This run uses the IHP SG13G2 PDK with a modified .lib file. The gates' delay, capacitance and power values were changed, so the results differ from those of the original IHP SG13G2. The other PDK files (.lef, .gds, wire RC) are unchanged.

`src/rtl/spi_slave_datapath.sv`:
```
`default_nettype none
// ============================================================================
// Module   : spi_slave_datapath
// Brief    : Oversampled SPI slave, all cpol/cpha modes, LSB-first, with a
//            one-entry transmit holding buffer and a pulsed receive word.
// Revision : 1.0 - initial release
// ============================================================================
module spi_slave_datapath #(
    parameter int SPI_MAX_WIDTH_LOG = 4
) (
    input  logic                                clk,
    input  logic                                rst_n,
    input  logic                                cpol,
    input  logic                                cpha,
    input  logic                                sck,
    input  logic                                cs_n,
    input  logic                                mosi,
    output logic                                miso,
    output logic                                miso_oe,
    input  logic [2**SPI_MAX_WIDTH_LOG-1:0]     tx_data,
    input  logic                                tx_valid,
    output logic                                tx_ready,
    output logic [2**SPI_MAX_WIDTH_LOG-1:0]     rx_data,
    output logic                                rx_valid,
    output logic                                tx_underrun,
    output logic                                busy
);

    localparam int                           c_width = 2**SPI_MAX_WIDTH_LOG;
    localparam logic [SPI_MAX_WIDTH_LOG-1:0] c_last  = '1;

    typedef enum logic [0:0] {
        ST_IDLE = 1'b0,
        ST_XFER = 1'b1
    } state_t;

    state_t                         r_state;
    state_t                         w_state_next;

    logic [2:0]                     r_sck_sync;
    logic [2:0]                     r_cs_sync;
    logic [1:0]                     r_mosi_sync;
    logic [c_width-1:0]             r_buf;
    logic                           r_buf_full;
    logic [c_width-1:0]             r_tx_shift;
    logic [c_width-1:0]             r_rx_shift;
    logic [c_width-1:0]             r_rx_data;
    logic [SPI_MAX_WIDTH_LOG-1:0]   r_bit_cnt;
    logic                           r_first;
    logic                           r_rx_valid;
    logic                           r_tx_underrun;

    logic                           w_lead;
    logic                           w_trail;
    logic                           w_sample;
    logic                           w_shift;
    logic                           w_cs_fall;
    logic                           w_cs_rise;
    logic                           w_start;
    logic                           w_active;
    logic                           w_wrap;
    logic                           w_load;
    logic                           w_push;
    logic [c_width-1:0]             w_rx_next;

    // cs_n synchronizer resets low so a chip select already asserted at reset
    // release never looks like a falling edge.
    always_ff @(posedge clk or negedge rst_n) begin
        if (!rst_n) begin
            r_sck_sync  <= '0;
            r_cs_sync   <= '0;
            r_mosi_sync <= '0;
        end else begin
            r_sck_sync  <= {r_sck_sync[1:0], sck};
            r_cs_sync   <= {r_cs_sync[1:0], cs_n};
            r_mosi_sync <= {r_mosi_sync[0], mosi};
        end
    end

    assign w_lead    = (r_sck_sync[1] != cpol) && (r_sck_sync[2] == cpol);
    assign w_trail   = (r_sck_sync[1] == cpol) && (r_sck_sync[2] != cpol);
    assign w_sample  = cpha ? w_trail : w_lead;
    assign w_shift   = cpha ? w_lead  : w_trail;
    assign w_cs_fall = !r_cs_sync[1] &&  r_cs_sync[2];
    assign w_cs_rise =  r_cs_sync[1] && !r_cs_sync[2];

    // A cs_n rise takes priority over a coincident sample edge.
    assign w_start   = (r_state == ST_IDLE) && w_cs_fall;
    assign w_active  = (r_state == ST_XFER) && !w_cs_rise;
    assign w_wrap    = w_active && w_sample && (r_bit_cnt == c_last);
    assign w_load    = w_start || w_wrap;
    assign w_push    = tx_valid && !r_buf_full;
    assign w_rx_next = {r_mosi_sync[1], r_rx_shift[c_width-1:1]};

    always_ff @(posedge clk or negedge rst_n) begin
        if (!rst_n) begin
            r_state <= ST_IDLE;
        end else begin
            r_state <= w_state_next;
        end
    end

    always_comb begin
        w_state_next = r_state;
        unique case (r_state)
            ST_IDLE: if (w_cs_fall) w_state_next = ST_XFER;
            ST_XFER: if (w_cs_rise) w_state_next = ST_IDLE;
            default: w_state_next = ST_IDLE;
        endcase
    end

    always_ff @(posedge clk or negedge rst_n) begin
        if (!rst_n) begin
            r_buf         <= '0;
            r_buf_full    <= 1'b0;
            r_tx_shift    <= '0;
            r_rx_shift    <= '0;
            r_rx_data     <= '0;
            r_bit_cnt     <= '0;
            r_first       <= 1'b0;
            r_rx_valid    <= 1'b0;
            r_tx_underrun <= 1'b0;
        end else begin
            r_rx_valid    <= 1'b0;
            r_tx_underrun <= w_load && !r_buf_full;

            // No bypass: a word accepted on a load cycle waits for the next load.
            if (w_push) begin
                r_buf <= tx_data;
            end
            if (w_load && r_buf_full) begin
                r_buf_full <= 1'b0;
            end else if (w_push) begin
                r_buf_full <= 1'b1;
            end

            if (w_load) begin
                r_tx_shift <= r_buf_full ? r_buf : '0;
            end else if (w_active && w_shift && !(cpha && r_first)) begin
                r_tx_shift <= r_tx_shift >> 1;
            end

            if (w_start) begin
                r_bit_cnt <= '0;
                r_first   <= 1'b1;
            end else if ((r_state == ST_XFER) && w_cs_rise) begin
                r_bit_cnt <= '0;
            end else if (w_active && w_sample) begin
                r_rx_shift <= w_rx_next;
                if (r_bit_cnt == c_last) begin
                    r_rx_data  <= w_rx_next;
                    r_rx_valid <= 1'b1;
                    r_bit_cnt  <= '0;
                    r_first    <= 1'b1;
                end else begin
                    r_bit_cnt  <= r_bit_cnt + 1'b1;
                    r_first    <= 1'b0;
                end
            end
        end
    end

    assign miso        = (r_state == ST_XFER) ? r_tx_shift[0] : 1'b0;
    assign miso_oe     = (r_state == ST_XFER);
    assign busy        = (r_state == ST_XFER);
    assign tx_ready    = !r_buf_full;
    assign rx_data     = r_rx_data;
    assign rx_valid    = r_rx_valid;
    assign tx_underrun = r_tx_underrun;

endmodule
`default_nettype wire
```
`config.mk`:
```
export PLATFORM = ihp-sg13g2
export DESIGN_NAME = spi_slave_datapath
export DESIGN_NICKNAME = d
export VERILOG_FILES = /design/src/rtl/spi_slave_datapath.sv
export SDC_FILE = /design/constraint.sdc
export NUM_CORES = 1
export LEC_CHECK = 0
export BUFFER_PORTS_ARGS = -buffer_cell sg13g2_buf_2
export CAP_MARGIN = 20
export CORE_MARGIN = 20
export CORE_UTILIZATION = 25
export CTS_CLUSTER_SIZE = 6
export DETAILED_ROUTE_END_ITERATION = 10
export LIB_FILES = /design/modified/sg13g2_stdcell_typ_1p20V_25C.lib
export PLACE_DENSITY = 0.54
export SETUP_SLACK_MARGIN = 0.1
export SYNTH_ARGS = -nofsm -noshare
export SYNTH_HDL_FRONTEND = slang
export SYNTH_SLANG_ARGS = --single-unit
```
`constraint.sdc`:
```
create_clock -name clk -period 1.1 [get_ports clk]
set_input_delay 0 -clock clk [delete_from_list [all_inputs] [get_ports clk]]
set_output_delay 0 -clock clk [all_outputs]
set_load 0.02 [all_outputs]
```
`ihp-sg13g2_excerpts/config.mk`:
```
# From ihp-sg13g2/config.mk (excerpt)
# A value set with ?= is a default, which the design's own settings replace.
export DONT_USE_CELLS += \
sg13g2_lgcp_1 \
sg13g2_sighold \
sg13g2_slgcp_1 \
sg13g2_dfrbp_2
export IO_PLACER_V ?= Metal2
export IO_PLACER_H ?= Metal3
export MIN_ROUTING_LAYER    ?= Metal2
export MAX_ROUTING_LAYER    ?= Metal5
```
`ihp-sg13g2_excerpts/tech.lef`:
```
# From ihp-sg13g2/lef/sg13g2_tech.lef (excerpt)
LAYER Metal1
  TYPE ROUTING ;
  DIRECTION HORIZONTAL ;
  PITCH 0.42 ;
  WIDTH 0.16 ;
END Metal1
LAYER Metal2
  TYPE ROUTING ;
  DIRECTION VERTICAL ;
  PITCH 0.48 ;
  WIDTH 0.20 ;
END Metal2
LAYER Metal3
  TYPE ROUTING ;
  DIRECTION HORIZONTAL ;
  PITCH 0.42 ;
  WIDTH 0.20 ;
END Metal3
LAYER Metal4
  TYPE ROUTING ;
  DIRECTION VERTICAL ;
  PITCH 0.48 ;
  WIDTH 0.20 ;
END Metal4
LAYER Metal5
  TYPE ROUTING ;
  DIRECTION HORIZONTAL ;
  PITCH 0.42 ;
  WIDTH 0.20 ;
END Metal5
# From ihp-sg13g2/lef/sg13g2_stdcell.lef (excerpt)
SITE CoreSite
  CLASS CORE ;
  SIZE 0.48 BY 3.78 ;
END CoreSite
```
`ihp-sg13g2_excerpts/setRC.tcl`:
```
# From ihp-sg13g2/setRC.tcl (excerpt)
# kohm/um and pF/um, for estimates until the routed wires are extracted.
set_layer_rc -layer Metal2 -resistance 2.53519E-03 -capacitance 1.69121E-04
set_layer_rc -layer Metal3 -resistance 1.54329E-03 -capacitance 1.82832E-04
set_layer_rc -layer Metal4 -resistance 6.31424E-04 -capacitance 1.66454E-04
set_layer_rc -layer Metal5 -resistance 6.84051E-04 -capacitance 8.57431E-05
set_wire_rc -signal -resistance 2.07259E-03 -capacitance 1.73072E-04
set_wire_rc -clock -resistance 2.48603E-03 -capacitance 1.44812E-04
```
`ihp-sg13g2_excerpts/modified/cells.lib`:
```
/* Modified .lib (not the original IHP SG13G2 values) */
/* Excerpt of the modified library that the flow read. It holds, for a selection of cell families,
   the type with the most instances after synthesis of run 1. It also covers part of the worst setup
   path after synthesis of run 1. Some of that path's arcs have their delay table, with only the
   index points near the path's slews and loads. Where several tables fit an arc's edges, the
   slowest sets its delay; tables that set no delay on this path are left out. Further tables are
   examples, with their first few index points only. Everything else is left out. */
/* /design/modified/sg13g2_stdcell_typ_1p20V_25C.lib (modified) */
library (sg13g2_stdcell_typ_1p20V_25C) {
  delay_model : table_lookup;
  capacitive_load_unit (1,pf);
  leakage_power_unit : "1pW";
  time_unit : "1ns";
  voltage_unit : "1V";
  input_threshold_pct_fall : 50;
  input_threshold_pct_rise : 50;
  nom_voltage : 1.2;
  output_threshold_pct_fall : 50;
  output_threshold_pct_rise : 50;
  slew_lower_threshold_pct_fall : 20;
  slew_lower_threshold_pct_rise : 20;
  slew_upper_threshold_pct_fall : 80;
  slew_upper_threshold_pct_rise : 80;
  power_lut_template (POWER_7x7ds1) {
    variable_1 : input_transition_time;
    variable_2 : total_output_net_capacitance;
  }
  lu_table_template (TIMING_DELAY_7x7ds1) {
    variable_1 : input_net_transition;
    variable_2 : total_output_net_capacitance;
  }
  power_lut_template (passive_POWER_7x1ds1) {
    variable_1 : input_transition_time;
  }
  cell (sg13g2_a21oi_1) {
    area : 9.072;
    cell_leakage_power : 144.241;
    pin (Y) {
      direction : "output";
      function : "!((A1*A2)+B1)";
      timing () {
        related_pin : "B1";
        timing_sense : negative_unate;
        timing_type : combinational;
        when : "(A1 * !A2)";
        cell_fall (TIMING_DELAY_7x7ds1) {
          index_1 ("0.174, 0.3294, 0.6408");
          index_2 ("0.001, 0.0234");
          values ( \
            "0.0484089, 0.134867", \
            "0.0613903, 0.179878", \
            "0.078559, 0.24587" \
          );
        }
      }
    }
    pin (A1) {
      direction : "input";
      capacitance : 0.00301392;
    }
    pin (A2) {
      direction : "input";
      capacitance : 0.00304949;
    }
    pin (B1) {
      direction : "input";
      capacitance : 0.00287829;
    }
  }
  cell (sg13g2_and2_1) {
    area : 9.072;
    cell_leakage_power : 180.269;
    pin (X) {
      direction : "output";
      function : "(A*B)";
      timing () {
        related_pin : "A";
        timing_sense : positive_unate;
        timing_type : combinational;
        cell_rise (TIMING_DELAY_7x7ds1) {
          index_1 ("0.0186, 0.0966");
          index_2 ("0.001, 0.0234, 0.039");
          values ( \
            "0.0835348, 0.170203, 0.225269", \
            "0.124094, 0.211989, 0.266959" \
          );
        }
      }
      internal_power () {
        related_pin : "B";
        rise_power (POWER_7x7ds1) {
          index_1 ("0.0186, 0.0966, 0.174");
          index_2 ("0.001, 0.0234");
          values ( \
            "0.00516508, 0.00543111", \
            "0.00500213, 0.00524027", \
            "0.00497244, 0.00517095" \
          );
        }
      }
    }
    pin (A) {
      direction : "input";
      capacitance : 0.00249171;
    }
    pin (B) {
      direction : "input";
      capacitance : 0.0024854;
    }
  }
  cell (sg13g2_buf_1) {
    area : 7.2576;
    cell_leakage_power : 109.214;
    pin (X) {
      direction : "output";
      function : "A";
    }
    pin (A) {
      direction : "input";
      capacitance : 0.00242183;
    }
  }
  cell (sg13g2_buf_8) {
    area : 23.5872;
    pin (X) {
      direction : "output";
      function : "A";
      timing () {
        related_pin : "A";
        timing_sense : positive_unate;
        timing_type : combinational;
        cell_fall (TIMING_DELAY_7x7ds1) {
          index_1 ("0.0186, 0.0966, 0.174");
          index_2 ("0.001, 0.1872, 0.312");
          values ( \
            "0.0466502, 0.0951522, 0.121583", \
            "0.0741465, 0.123544, 0.150019", \
            "0.0924534, 0.143452, 0.169939" \
          );
        }
      }
    }
    pin (A) {
      direction : "input";
      capacitance : 0.00916538;
    }
  }
  cell (sg13g2_dfrbpq_1) {
    area : 48.9888;
    cell_leakage_power : 699.407;
    pin (Q) {
      direction : "output";
      function : "IQ";
      timing () {
        related_pin : "CLK";
        timing_sense : non_unate;
        timing_type : rising_edge;
        cell_fall (TIMING_DELAY_7x7ds1) {
          index_1 ("0.0186, 0.0966, 0.174");
          index_2 ("0.001, 0.0234");
          values ( \
            "0.146571, 0.198662", \
            "0.182299, 0.23451", \
            "0.206318, 0.258502" \
          );
        }
      }
    }
    pin (CLK) {
      direction : "input";
      capacitance : 0.00293586;
      internal_power () {
        rise_power (passive_POWER_7x1ds1) {
          index_1 ("0.0186, 0.0966, 0.174");
          values ( \
            "0.00662808, 0.0063963, 0.00641214" \
          );
        }
      }
    }
    pin (D) {
      direction : "input";
      capacitance : 0.0015048;
    }
    pin (RESET_B) {
      direction : "input";
      capacitance : 0.00539186;
    }
    ff (IQ,IQN) {
      clear : "RESET_B'";
      clocked_on : "CLK";
      next_state : "D";
    }
  }
  cell (sg13g2_inv_1) {
    area : 5.4432;
    cell_leakage_power : 67.4134;
    pin (Y) {
      direction : "output";
      function : "!(A)";
      timing () {
        related_pin : "A";
        timing_sense : negative_unate;
        timing_type : combinational;
        cell_rise (TIMING_DELAY_7x7ds1) {
          index_1 ("0.0186, 0.0966");
          index_2 ("0.001, 0.0234, 0.039");
          values ( \
            "0.0166574, 0.0687665, 0.103791", \
            "0.0322651, 0.103177, 0.139597" \
          );
        }
      }
    }
    pin (A) {
      direction : "input";
      capacitance : 0.00237998;
    }
  }
  cell (sg13g2_mux2_1) {
    area : 18.144;
    cell_leakage_power : 369.509;
    pin (X) {
      direction : "output";
      function : "(!S*A0)+(S*A1)";
      timing () {
        related_pin : "A1";
        timing_sense : positive_unate;
        timing_type : combinational;
        cell_fall (TIMING_DELAY_7x7ds1) {
          index_1 ("0.0186, 0.0966, 0.174");
          index_2 ("0.001, 0.0234");
          values ( \
            "0.111543, 0.197533", \
            "0.147976, 0.235103", \
            "0.175604, 0.265174" \
          );
        }
      }
      internal_power () {
        related_pin : "S";
        rise_power (POWER_7x7ds1) {
          index_1 ("0.0186, 0.0966, 0.174");
          index_2 ("0.001, 0.0234, 0.039");
          values ( \
            "0.00717065, 0.00747132, 0.00749305", \
            "0.00709849, 0.00738392, 0.00743005", \
            "0.00707384, 0.00730334, 0.007352" \
          );
        }
      }
    }
    pin (A0) {
      direction : "input";
      capacitance : 0.00230786;
    }
    pin (A1) {
      direction : "input";
      capacitance : 0.00239423;
    }
    pin (S) {
      direction : "input";
      capacitance : 0.00419176;
    }
  }
  cell (sg13g2_nand2b_1) {
    area : 9.072;
    cell_leakage_power : 144.052;
    pin (Y) {
      direction : "output";
      function : "!(!A_N*B)";
      timing () {
        related_pin : "A_N";
        timing_sense : positive_unate;
        timing_type : combinational;
        cell_fall (TIMING_DELAY_7x7ds1) {
          index_1 ("0.0186, 0.0966");
          index_2 ("0.001, 0.0234");
          values ( \
            "0.0538793, 0.13647", \
            "0.081578, 0.164679" \
          );
        }
      }
    }
    pin (A_N) {
      direction : "input";
      capacitance : 0.00161437;
    }
    pin (B) {
      direction : "input";
      capacitance : 0.00217827;
    }
  }
  cell (sg13g2_nor2_1) {
    area : 7.2576;
    cell_leakage_power : 80.4358;
    pin (Y) {
      direction : "output";
      function : "!(A+B)";
    }
    pin (A) {
      direction : "input";
      capacitance : 0.00331434;
    }
    pin (B) {
      direction : "input";
      capacitance : 0.00318178;
    }
  }
  cell (sg13g2_nor4_2) {
    area : 21.7728;
    pin (Y) {
      direction : "output";
      function : "!(A+B+C+D)";
      timing () {
        related_pin : "C";
        timing_sense : negative_unate;
        timing_type : combinational;
        cell_rise (TIMING_DELAY_7x7ds1) {
          index_1 ("0.0186, 0.0966");
          index_2 ("0.001, 0.0468, 0.078");
          values ( \
            "0.0759364, 0.3042, 0.457287", \
            "0.095587, 0.325882, 0.479432" \
          );
        }
      }
    }
    pin (A) {
      direction : "input";
      capacitance : 0.00627718;
    }
    pin (B) {
      direction : "input";
      capacitance : 0.0062317;
    }
    pin (C) {
      direction : "input";
      capacitance : 0.00618255;
    }
    pin (D) {
      direction : "input";
      capacitance : 0.00603203;
    }
  }
  cell (sg13g2_o21ai_1) {
    area : 9.072;
    cell_leakage_power : 106.378;
    pin (Y) {
      direction : "output";
      function : "!((A1+A2)*B1)";
      timing () {
        related_pin : "A1";
        timing_sense : negative_unate;
        timing_type : combinational;
        cell_rise (TIMING_DELAY_7x7ds1) {
          index_1 ("0.0186, 0.0966, 0.174");
          index_2 ("0.001, 0.0234, 0.039");
          values ( \
            "0.0494627, 0.165484, 0.244928", \
            "0.0705577, 0.189464, 0.269117", \
            "0.0842742, 0.209986, 0.289931" \
          );
        }
      }
    }
    pin (A1) {
      direction : "input";
      capacitance : 0.00357384;
    }
    pin (A2) {
      direction : "input";
      capacitance : 0.00354104;
    }
    pin (B1) {
      direction : "input";
      capacitance : 0.00340221;
    }
  }
  cell (sg13g2_xnor2_1) {
    area : 14.5152;
    cell_leakage_power : 183.081;
    pin (Y) {
      direction : "output";
      function : "!(A^B)";
      timing () {
        related_pin : "A";
        timing_sense : non_unate;
        timing_type : combinational;
        cell_rise (TIMING_DELAY_7x7ds1) {
          index_1 ("0.0186, 0.0966, 0.174");
          index_2 ("0.001, 0.0234");
          values ( \
            "0.0685391, 0.234883", \
            "0.103242, 0.275415", \
            "0.124799, 0.310422" \
          );
        }
      }
    }
    pin (A) {
      direction : "input";
      capacitance : 0.00505961;
    }
    pin (B) {
      direction : "input";
      capacitance : 0.00457948;
    }
  }
}
```
The following results are with the modified .lib, not the original.
## The excerpt's cells in the synthesized netlist of run 1

Instances and area:

| library cell | number | total area (um^2) |
|---|---|---|
| dfrbpq_1 | 80 | 3919.1 |
| mux2_1 | 79 | 1433.4 |
| and2_1 | 18 | 163.3 |
| buf_1 | 8 | 58.1 |
| nor2_1 | 7 | 50.8 |
| inv_1 | 6 | 32.7 |
| xnor2_1 | 4 | 58.1 |
| a21oi_1 | 4 | 36.3 |
| nand2b_1 | 4 | 36.3 |
| o21ai_1 | 3 | 27.2 |
| buf_8 | 1 | 23.6 |
| nor4_2 | 1 | 21.8 |
| other types (9) | 18 | 181.4 |
| total | 233 | 6041.9 |

## Slew, load and delay along the worst setup path after synthesis of run 1

Ideal clock, no wire load.

| launch | value |
|---|---|
| path kind | register to register |
| clock arrival at the launching flip-flop | 0.0000 ns |

Arc by arc:

| library cell | arc | edge in and out | input transition (ns) | fanout | output load (pF) | arc delay (ns) | arrival at the output (ns) |
|---|---|---|---|---|---|---|---|
| dfrbpq_1 | CLK->Q | rise->fall | 0.0000 | 3 | 0.0052 | 0.1478 | 0.1478 |
| nand2b_1 | A_N->Y | fall->fall | 0.0252 | 2 | 0.0057 | 0.0734 | 0.2212 |
| mux2_1 | A1->X | fall->fall | 0.0412 | 1 | 0.0028 | 0.1289 | 0.3501 |
| buf_2 | A->X | fall->fall | 0.0403 | 5 | 0.0193 | 0.0710 | 0.4211 |
| nor4_2 | C->Y | fall->rise | 0.0317 | 9 | 0.0354 | 0.2510 | 0.6721 |
| a21oi_1 | B1->Y | rise->fall | 0.2928 | 1 | 0.0038 | 0.0722 | 0.7442 |
| buf_4 | A->X | fall->fall | 0.0690 | 10 | 0.0464 | 0.0876 | 0.8318 |
| buf_8 | A->X | fall->fall | 0.0374 | 10 | 0.0382 | 0.0630 | 0.8949 |
| mux2_1 | S->X | fall->rise | 0.0225 | 1 | 0.0015 | 0.1366 | 1.0314 |

| end of the path | value |
|---|---|
| arrival time | 1.0314 ns |
| required time | 0.9867 ns |
| setup slack | -0.0447 ns |

The following results are with the modified .lib, not the original.
==> results of run 1 <==
## registers in the layout (all words and copies together) (netlist names)
register	cells
busy	1
r_rx_shift	15
tx_underrun	1
r_mosi_sync	2
r_buf	16
r_bit_cnt	4
r_buf_full	1
r_tx_shift	16
rx_valid	1
rx_data	16
r_cs_sync	3
r_first	1
r_sck_sync	3
## cells by family (layout without fill, tap and decap cells)
logic type | count (synthesis) | in the layout | share of synthesized area [%]
flops | 80 | 80 | 64.87
mux | 79 | 79 | 23.72
simple gates | 41 | 41 | 6.126
buf+inv | 18 | 133 | 2.432
compound gates | 10 | 10 | 1.651
xor+xnor | 5 | 5 | 1.201
## repair_timing
action,in CTS,in global routing
pin swaps,2,1
setup endpoints to repair,39,49
setup buffers,6,2
cloned,0,0
hold endpoints to repair,23,0
hold buffers,20,0
resized for setup,20,4
## placed cells by master, fill, tap and decap left out
master         netlist  routed
a22oi_1              1       1
nor3_2               0       1
nand2_1              2       2
nor2_1               7       6
and2_1              18      18
dfrbpq_2             0       5
a21oi_2              0       1
dfrbpq_1            80      75
nor4_2               1       2
nor2b_2              0       1
xnor2_1              4       4
a21oi_1              4       3
buf_1                8      27
inv_1                6       6
o21ai_1              3       3
buf_8                1      11
mux2_1              79      79
a21o_1               2       2
xor2_1               1       1
buf_2                2      50
nand2b_1             4       4
buf_4                1       2
buf_16               0      17
nor3_1               5       4
nor2b_1              3       2
dlygate4sd3_1        0      20
nor2_2               0       1
## final timing paths
kind / start / cells past startpoint / endpoint / slack [ns]
setup / recovery: r_sck_sync[1]$_DFF_PN0_ / 6 / rx_data[8]$_DFFE_PN0P_ / 0.08
min in group asynchronous: rst_n / 2 / r_buf[1]$_DFFE_PN0P_ / 0.24
hold / removal: tx_valid / 4 / r_buf_full$_DFFE_PN0P_ / 0.11
max in group asynchronous: rst_n / 5 / rx_data[11]$_DFFE_PN0P_ / 0.49
setup reg to reg: r_sck_sync[1]$_DFF_PN0_ / 6 / rx_data[8]$_DFFE_PN0P_ / 0.08
hold reg to reg: r_mosi_sync[0]$_DFF_PN0_ / 0 / r_mosi_sync[1]$_DFF_PN0_ / 0.17
## power by group
part	switching (µW)	internal [µW]
sequential	238	2970
combinational	366	590
clock	943	1470
total	1550	5030
## through the flow
step	instances	total power, µW	utilization [%]	cell area (µm²)
after global routing	348	6935	34.14	8003
after global placement	303	4135	28.50	6681
after detailed placement	303	4149	28.50	6681
after floorplan	233	3839	-	6044
after CTS	346	6661	33.94	7956
final	348	6577	34.14	8003
## per-layer routing
layer	share of wire, %	wire length (µm)
Metal5	0	0
Metal4	0.83	74
Metal3	46	4092
Metal2	53	4783
## layout make-up
class	count	area share, %
Timing Repair Buffer	110	16.07
Multi-Input combinational cell	135	25.07
Sequential cell	80	49.08
Clock buffer	17	9.363
Inverter	6	0.4081
## critical path, delay by kind of cell (launching register included)
family	cells	cell delay, ns
buf+inv	2	0.18
flops	1	0.17
mux	2	0.33
simple gates	2	0.22
==> results.md, run 1 <==
* Outcome: finished with violations
* Violated checks: fanout limit
* PD cells at 821.8 mW/mm²
* Layout Nets at 374
* Clock Tree Buf Depth at 2
* Final Cycle Share at 92.45%
* Setup TNS at 0 ns
* Most frequent CP cell: mux2_1
* Register Area at 0.003928 mm²
* TritonCTS Buffers at 17
* Crit Path Class: flip-flop to flip-flop
* Max IR drop VDD at 8.566 mV
* Ant diodes at 0
* Clock net sink count at 80
* DR WL/cell at 25.72 µm
* Worst setup margin at 0.08308 ns
* CP Data Arrival Time at 1.12 ns
* 1st-iter DRT viols at 44
* Number of global-route vias before repair at 2184
* Yosys top cell area share at 64.87%
* Routed via count at 1974
* Worst min path class: input pin to flip-flop
* Full die area at 0.03820 mm²
* Worst endpoint required time at 1.20 ns
* Die Span Y at 195.5 µm
* Max Cap Violations at 0
* Yosys reg bits at 80
* RSZ-0062 raised after global routing: yes
* Crit end category: flip-flop
* CTS root buf: buf_8
* CTS tree: done
* Final Max Tran Viols at 0
* Num tapcells at 0
* Max-fanout violation count at 1
* Routed Antenna Nets at 0
* Grt Metal3 use at 5.651%
* Worst setup SP type: flip-flop
* Worst-skew pair later-pin latency at 0.22 ns
* Final HPWL DP at 6591 µm
* First-pass GRT wire length at 14310 µm
* Hold Slack at 0.1121 ns
* Min Tclk post-route at 1.017 ns
* Residual DRC at 0
* Slew HR at 93.21%
* Count leader, synth: dfrbpq_1
* Fmax at 0.9834 GHz
* GRT Max-Usage Layer: Metal2
* Fillcell total at 1450
* Primary FF master, synth: dfrbpq_1
* Global Route Usage Sum at 3.370%
* Worst-path cell chain: nand2b_1 -> mux2_1 -> nor4_2 -> buf_4 -> buf_8 -> mux2_1
* Initial Utilization at 25.77%
* Netlist Area Pre-Place at 0.006042 mm²
* Final Hold Fails at 0
* GRT overflow at 0
* Avg Inst Size Synth at 25.93 µm²
* Clk_skew at 0.008402 ns
* Top cells by count, synth: 80 x dfrbpq_1, 79 x mux2_1, 18 x and2_1
* Synth warn at 1
* Setup Viol. Count Final at 0
* Area occupied by multi-input gates at 0.002007 mm²
* DP Worst Slack at 0.004102 ns
* Syn Inst Count at 233
* CTS H-tree depth at 4
* Routability congestion estimate at 0.5012
* Detailed Routing Iterations Pass 1 at 4
* Die width at 195.5 µm
* WL final at 8950 µm
* Grt Metal4 use at 0%
* IO Pins at 46
* Area Overhead vs Synth at 32.46%
* Core area at 0.02344 mm²
* Slew @ Worst Pin at 0.1702 ns
* Unique masters post-synth at 21
* GR Util Metal2 at 8.081%
* Ranking of synthesized cells by area: dfrbpq_1 65%, mux2_1 24%, and2_1 2.7%
* Initial antenna violation count at 0
* CP max stage cell: dfrbpq_2
* Critical path peak fanout at 6
* Core Rows at 40
* Share of layout cells above drive strength 1 at 26.15%
* Largest net degree at the start of global routing at 17
* Post-synthesis sequential area ratio at 64.87%
* DR vias/cell at 5.672
* Clock slew at reported path FFs at 0.02 ns
* Max stage delay on crit path at 0.17 ns
* Buffers added on ports at 45
* Syn Nets at 257
* Static leakage at 1.214 µW
* Most area-hungry cell type in the Yosys netlist: dfrbpq_1
No activity file was read; power rests on OpenSTA's default activity.
==> run 2: changes to the inputs <==
--- a/config.mk
+++ b/config.mk
@@ -5,6 +5,7 @@
 export SDC_FILE = /design/constraint.sdc
 export NUM_CORES = 1
 export LEC_CHECK = 0
+export ABC_AREA = 1
 export BUFFER_PORTS_ARGS = -buffer_cell sg13g2_buf_2
 export CAP_MARGIN = 20
 export CORE_MARGIN = 20
The following results are with the modified .lib, not the original.
==> run 2 against run 1 <==
  * The run still ends with fanout limit unresolved
  * Design area fell by 0.50%
  * Combinational power fell by 18%
  * Hold slack got worse by 0.074 ns
  * Critical path depth rose by 6
  * Clock-buffer cell count did not move
  * Non-clock buffer count did not move
  * Total power fell by 5.2%
==> results.md, run 2 <==
* First-pass GRT wire length at 16040 µm
* Number of global-route vias before repair at 2634
* Post-route non-filler standard cell count at 458
* WL final at 10150 µm
* Count leader, synth: dfrbpq_1
* Post-synthesis sequential area ratio at 62.81%
* Outcome: finished with violations
* Netlist Area Pre-Place at 0.006240 mm²
* Num tapcells at 0
* Clock net sink count at 80
* RSZ-0062 raised after global routing: yes
* Setup Viol. Count Final at 0
* Clk_skew at 0.003619 ns
* Static leakage at 1.266 µW
* Worst Path Buf+Inv at 3
* Critical path peak fanout at 8
* Commonest cells after routing, fill and taps aside: 79 x dfrbpq_1, 77 x nand2_1, 53 x o21ai_1
* Top cells by count, synth: 80 x dfrbpq_1, 79 x nand2_1, 53 x o21ai_1
* Final HPWL DP at 7733 µm
* Ranking of synthesized cells by area: dfrbpq_1 63%, nand2_1 9.2%, o21ai_1 7.7%
* CP Data Arrival Time at 1.05 ns
* Worst-skew pair later-pin latency at 0.22 ns
* PD cells at 783.1 mW/mm²
* Most common cell after layout, fill and taps aside: dfrbpq_1
* Final Cycle Share at 85.24%
* Final Hold Fails at 0
* Global Route Usage Sum at 3.625%
* Detailed Routing Iterations Pass 1 at 4
* Primary FF master, synth: dfrbpq_1
* Routed Antenna Nets at 0
* Layout Nets at 484
* Worst setup margin at 0.1623 ns
* Ant diodes at 0
* Cell count after placement at 419
* IO Pins at 46
* Worst min path class: input pin to flip-flop
* Routability congestion estimate at 0.4971
* Min Tclk post-route at 0.9377 ns
* Syn Nets at 372
* Area Overhead vs Synth at 27.62%
* Max stage delay on crit path at 0.17 ns
* CP max stage cell: dfrbpq_1
* Die Span Y at 198.0 µm
* Worst setup SP type: flip-flop
* Max-fanout violation count at 1
* Synth warn at 1
* Crit Path Class: flip-flop to flip-flop
* Routed wl Metal4 at 79 µm
* Violated checks: fanout limit
* Clock slew at reported path FFs at 0.02 ns
* DP Worst Slack at 0.1064 ns
* TritonCTS Buffers at 17
* Initial Utilization at 25.57%
* Yosys reg bits at 80
* Avg Inst Size Synth at 17.93 µm²
* Slew @ Worst Pin at 0.1557 ns
* Max Cap Violations at 0
* Setup TNS at 0 ns
* Largest net degree at the start of global routing at 17
* Yosys top cell area share at 62.81%
* CTS H-tree depth at 4
* Final Max Tran Viols at 0
* GRT overflow at 0
* Clock Tree Buf Depth at 2
* DR WL/cell at 22.17 µm
* Initial antenna violation count at 0
* Full die area at 0.03920 mm²
* Max IR drop VDD at 5.228 mV
* 1st-iter DRT viols at 64
* Fillcell total at 1559
* Share of layout cells above drive strength 1 at 20.96%
* Worst-path cell chain: inv_1 -> nand2_1 -> nand2_2 -> nand3_1 -> nand2_2 -> nand3_1 -> nand2_2 -> buf_1 -> nand3_1 -> nand2_1 -> nand2_1 -> inv_1
* WL Metal2 at 5397 µm
* Die width at 198.0 µm
* CP delay by family, top: simple AND/OR/NAND/NOR gates
* CTS tree: done
* Slew HR at 93.79%
* Residual DRC at 0
* CTS root buf: buf_8
* Core area at 0.02440 mm²
* Unique masters post-synth at 20
* Crit end category: flip-flop
* Fmax at 1.066 GHz
* Core Rows at 41
* Syn Inst Count at 348
* Buffers added on ports at 45
* Routed via count at 2486
* DR vias/cell at 5.428
* Most area-hungry cell type in the Yosys netlist: dfrbpq_1
* Worst endpoint required time at 1.21 ns
* DR WL Metal3 at 4677 µm
## run 2: area by class of cell
cell class	count	area [µm²]	area share, %
Clock buffer	17	749.3	9.410
Inverter	48	266.7	3.349
Multi-Input combinational cell	203	1914	24.04
Sequential cell	80	3921	49.24
Timing Repair Buffer	110	1112	13.97
## run 2: path summary, 6_finish.rpt
kind | slack (ns) | start | end | cells after the start
min | 0.04 | tx_valid | r_buf[15]$_DFFE_PN0P_ | 3
max reg2reg | 0.16 | r_sck_sync[2]$_DFF_PN0_ | r_tx_shift[0]$_DFFE_PN0P_ | 12
min in group asynchronous | 0.24 | rst_n | r_buf[3]$_DFFE_PN0P_ | 2
max | 0.16 | r_sck_sync[2]$_DFF_PN0_ | r_tx_shift[0]$_DFFE_PN0P_ | 12
min reg2reg | 0.18 | r_sck_sync[0]$_DFF_PN0_ | r_sck_sync[1]$_DFF_PN0_ | 0
max in group asynchronous | 0.54 | rst_n | rx_data[4]$_DFFE_PN0P_ | 4
## run 2: stage by stage
step                      power [µW]  utilization, %  instance area [µm²]  hold WS, ns
after floorplan                 3511               -                 6240      0.03062
after global placement          3770           27.91                 6809      0.07527
after detailed placement        3788           27.94                 6817      0.07586
after CTS                       6316           32.35                 7893      0.02865
after global routing            6564           32.64                 7963      0.01989
final                           6236           32.64                 7963      0.03840
## run 2: logic make-up after synthesis
group	after synthesis	share of synthesized area [%]
AO/OA/AOI/OAI	56	8.142
buffers and inverters	65	6.630
flip-flops	80	62.81
multiplexers	16	4.653
AND/OR/NAND/NOR	131	17.77
## run 2: power by group
part,internal (µW),switching (µW)
sequential,2840,177
combinational,386,398
clock,1470,970
## run 2: worst reg2reg max path: stages, from the launching register on
cell and delay, ns:
dfrbpq_1 0.17, inv_1 0.04, nand2_1 0.05, nand2_2 0.04, nand3_1 0.07, nand2_2 0.04, nand3_1 0.10, nand2_2 0.06
buf_1 0.11, nand3_1 0.07, nand2_1 0.04, nand2_1 0.04, inv_1 0.02
## run 2: timing repair
action / in CTS / in global routing
setup buffers: 0 / 2
setup endpoints to repair: 0 / 37
resized for setup: 0 / 14
endpoints found under the hold margin: 23 / 0
hold buffers: 20 / 0
## run 2: metal layers
metal   share of wire [%]  GRT usage, %
Metal4               0.78             0
Metal2                 53         8.661
Metal3                 46         6.114
Metal5                  0             0
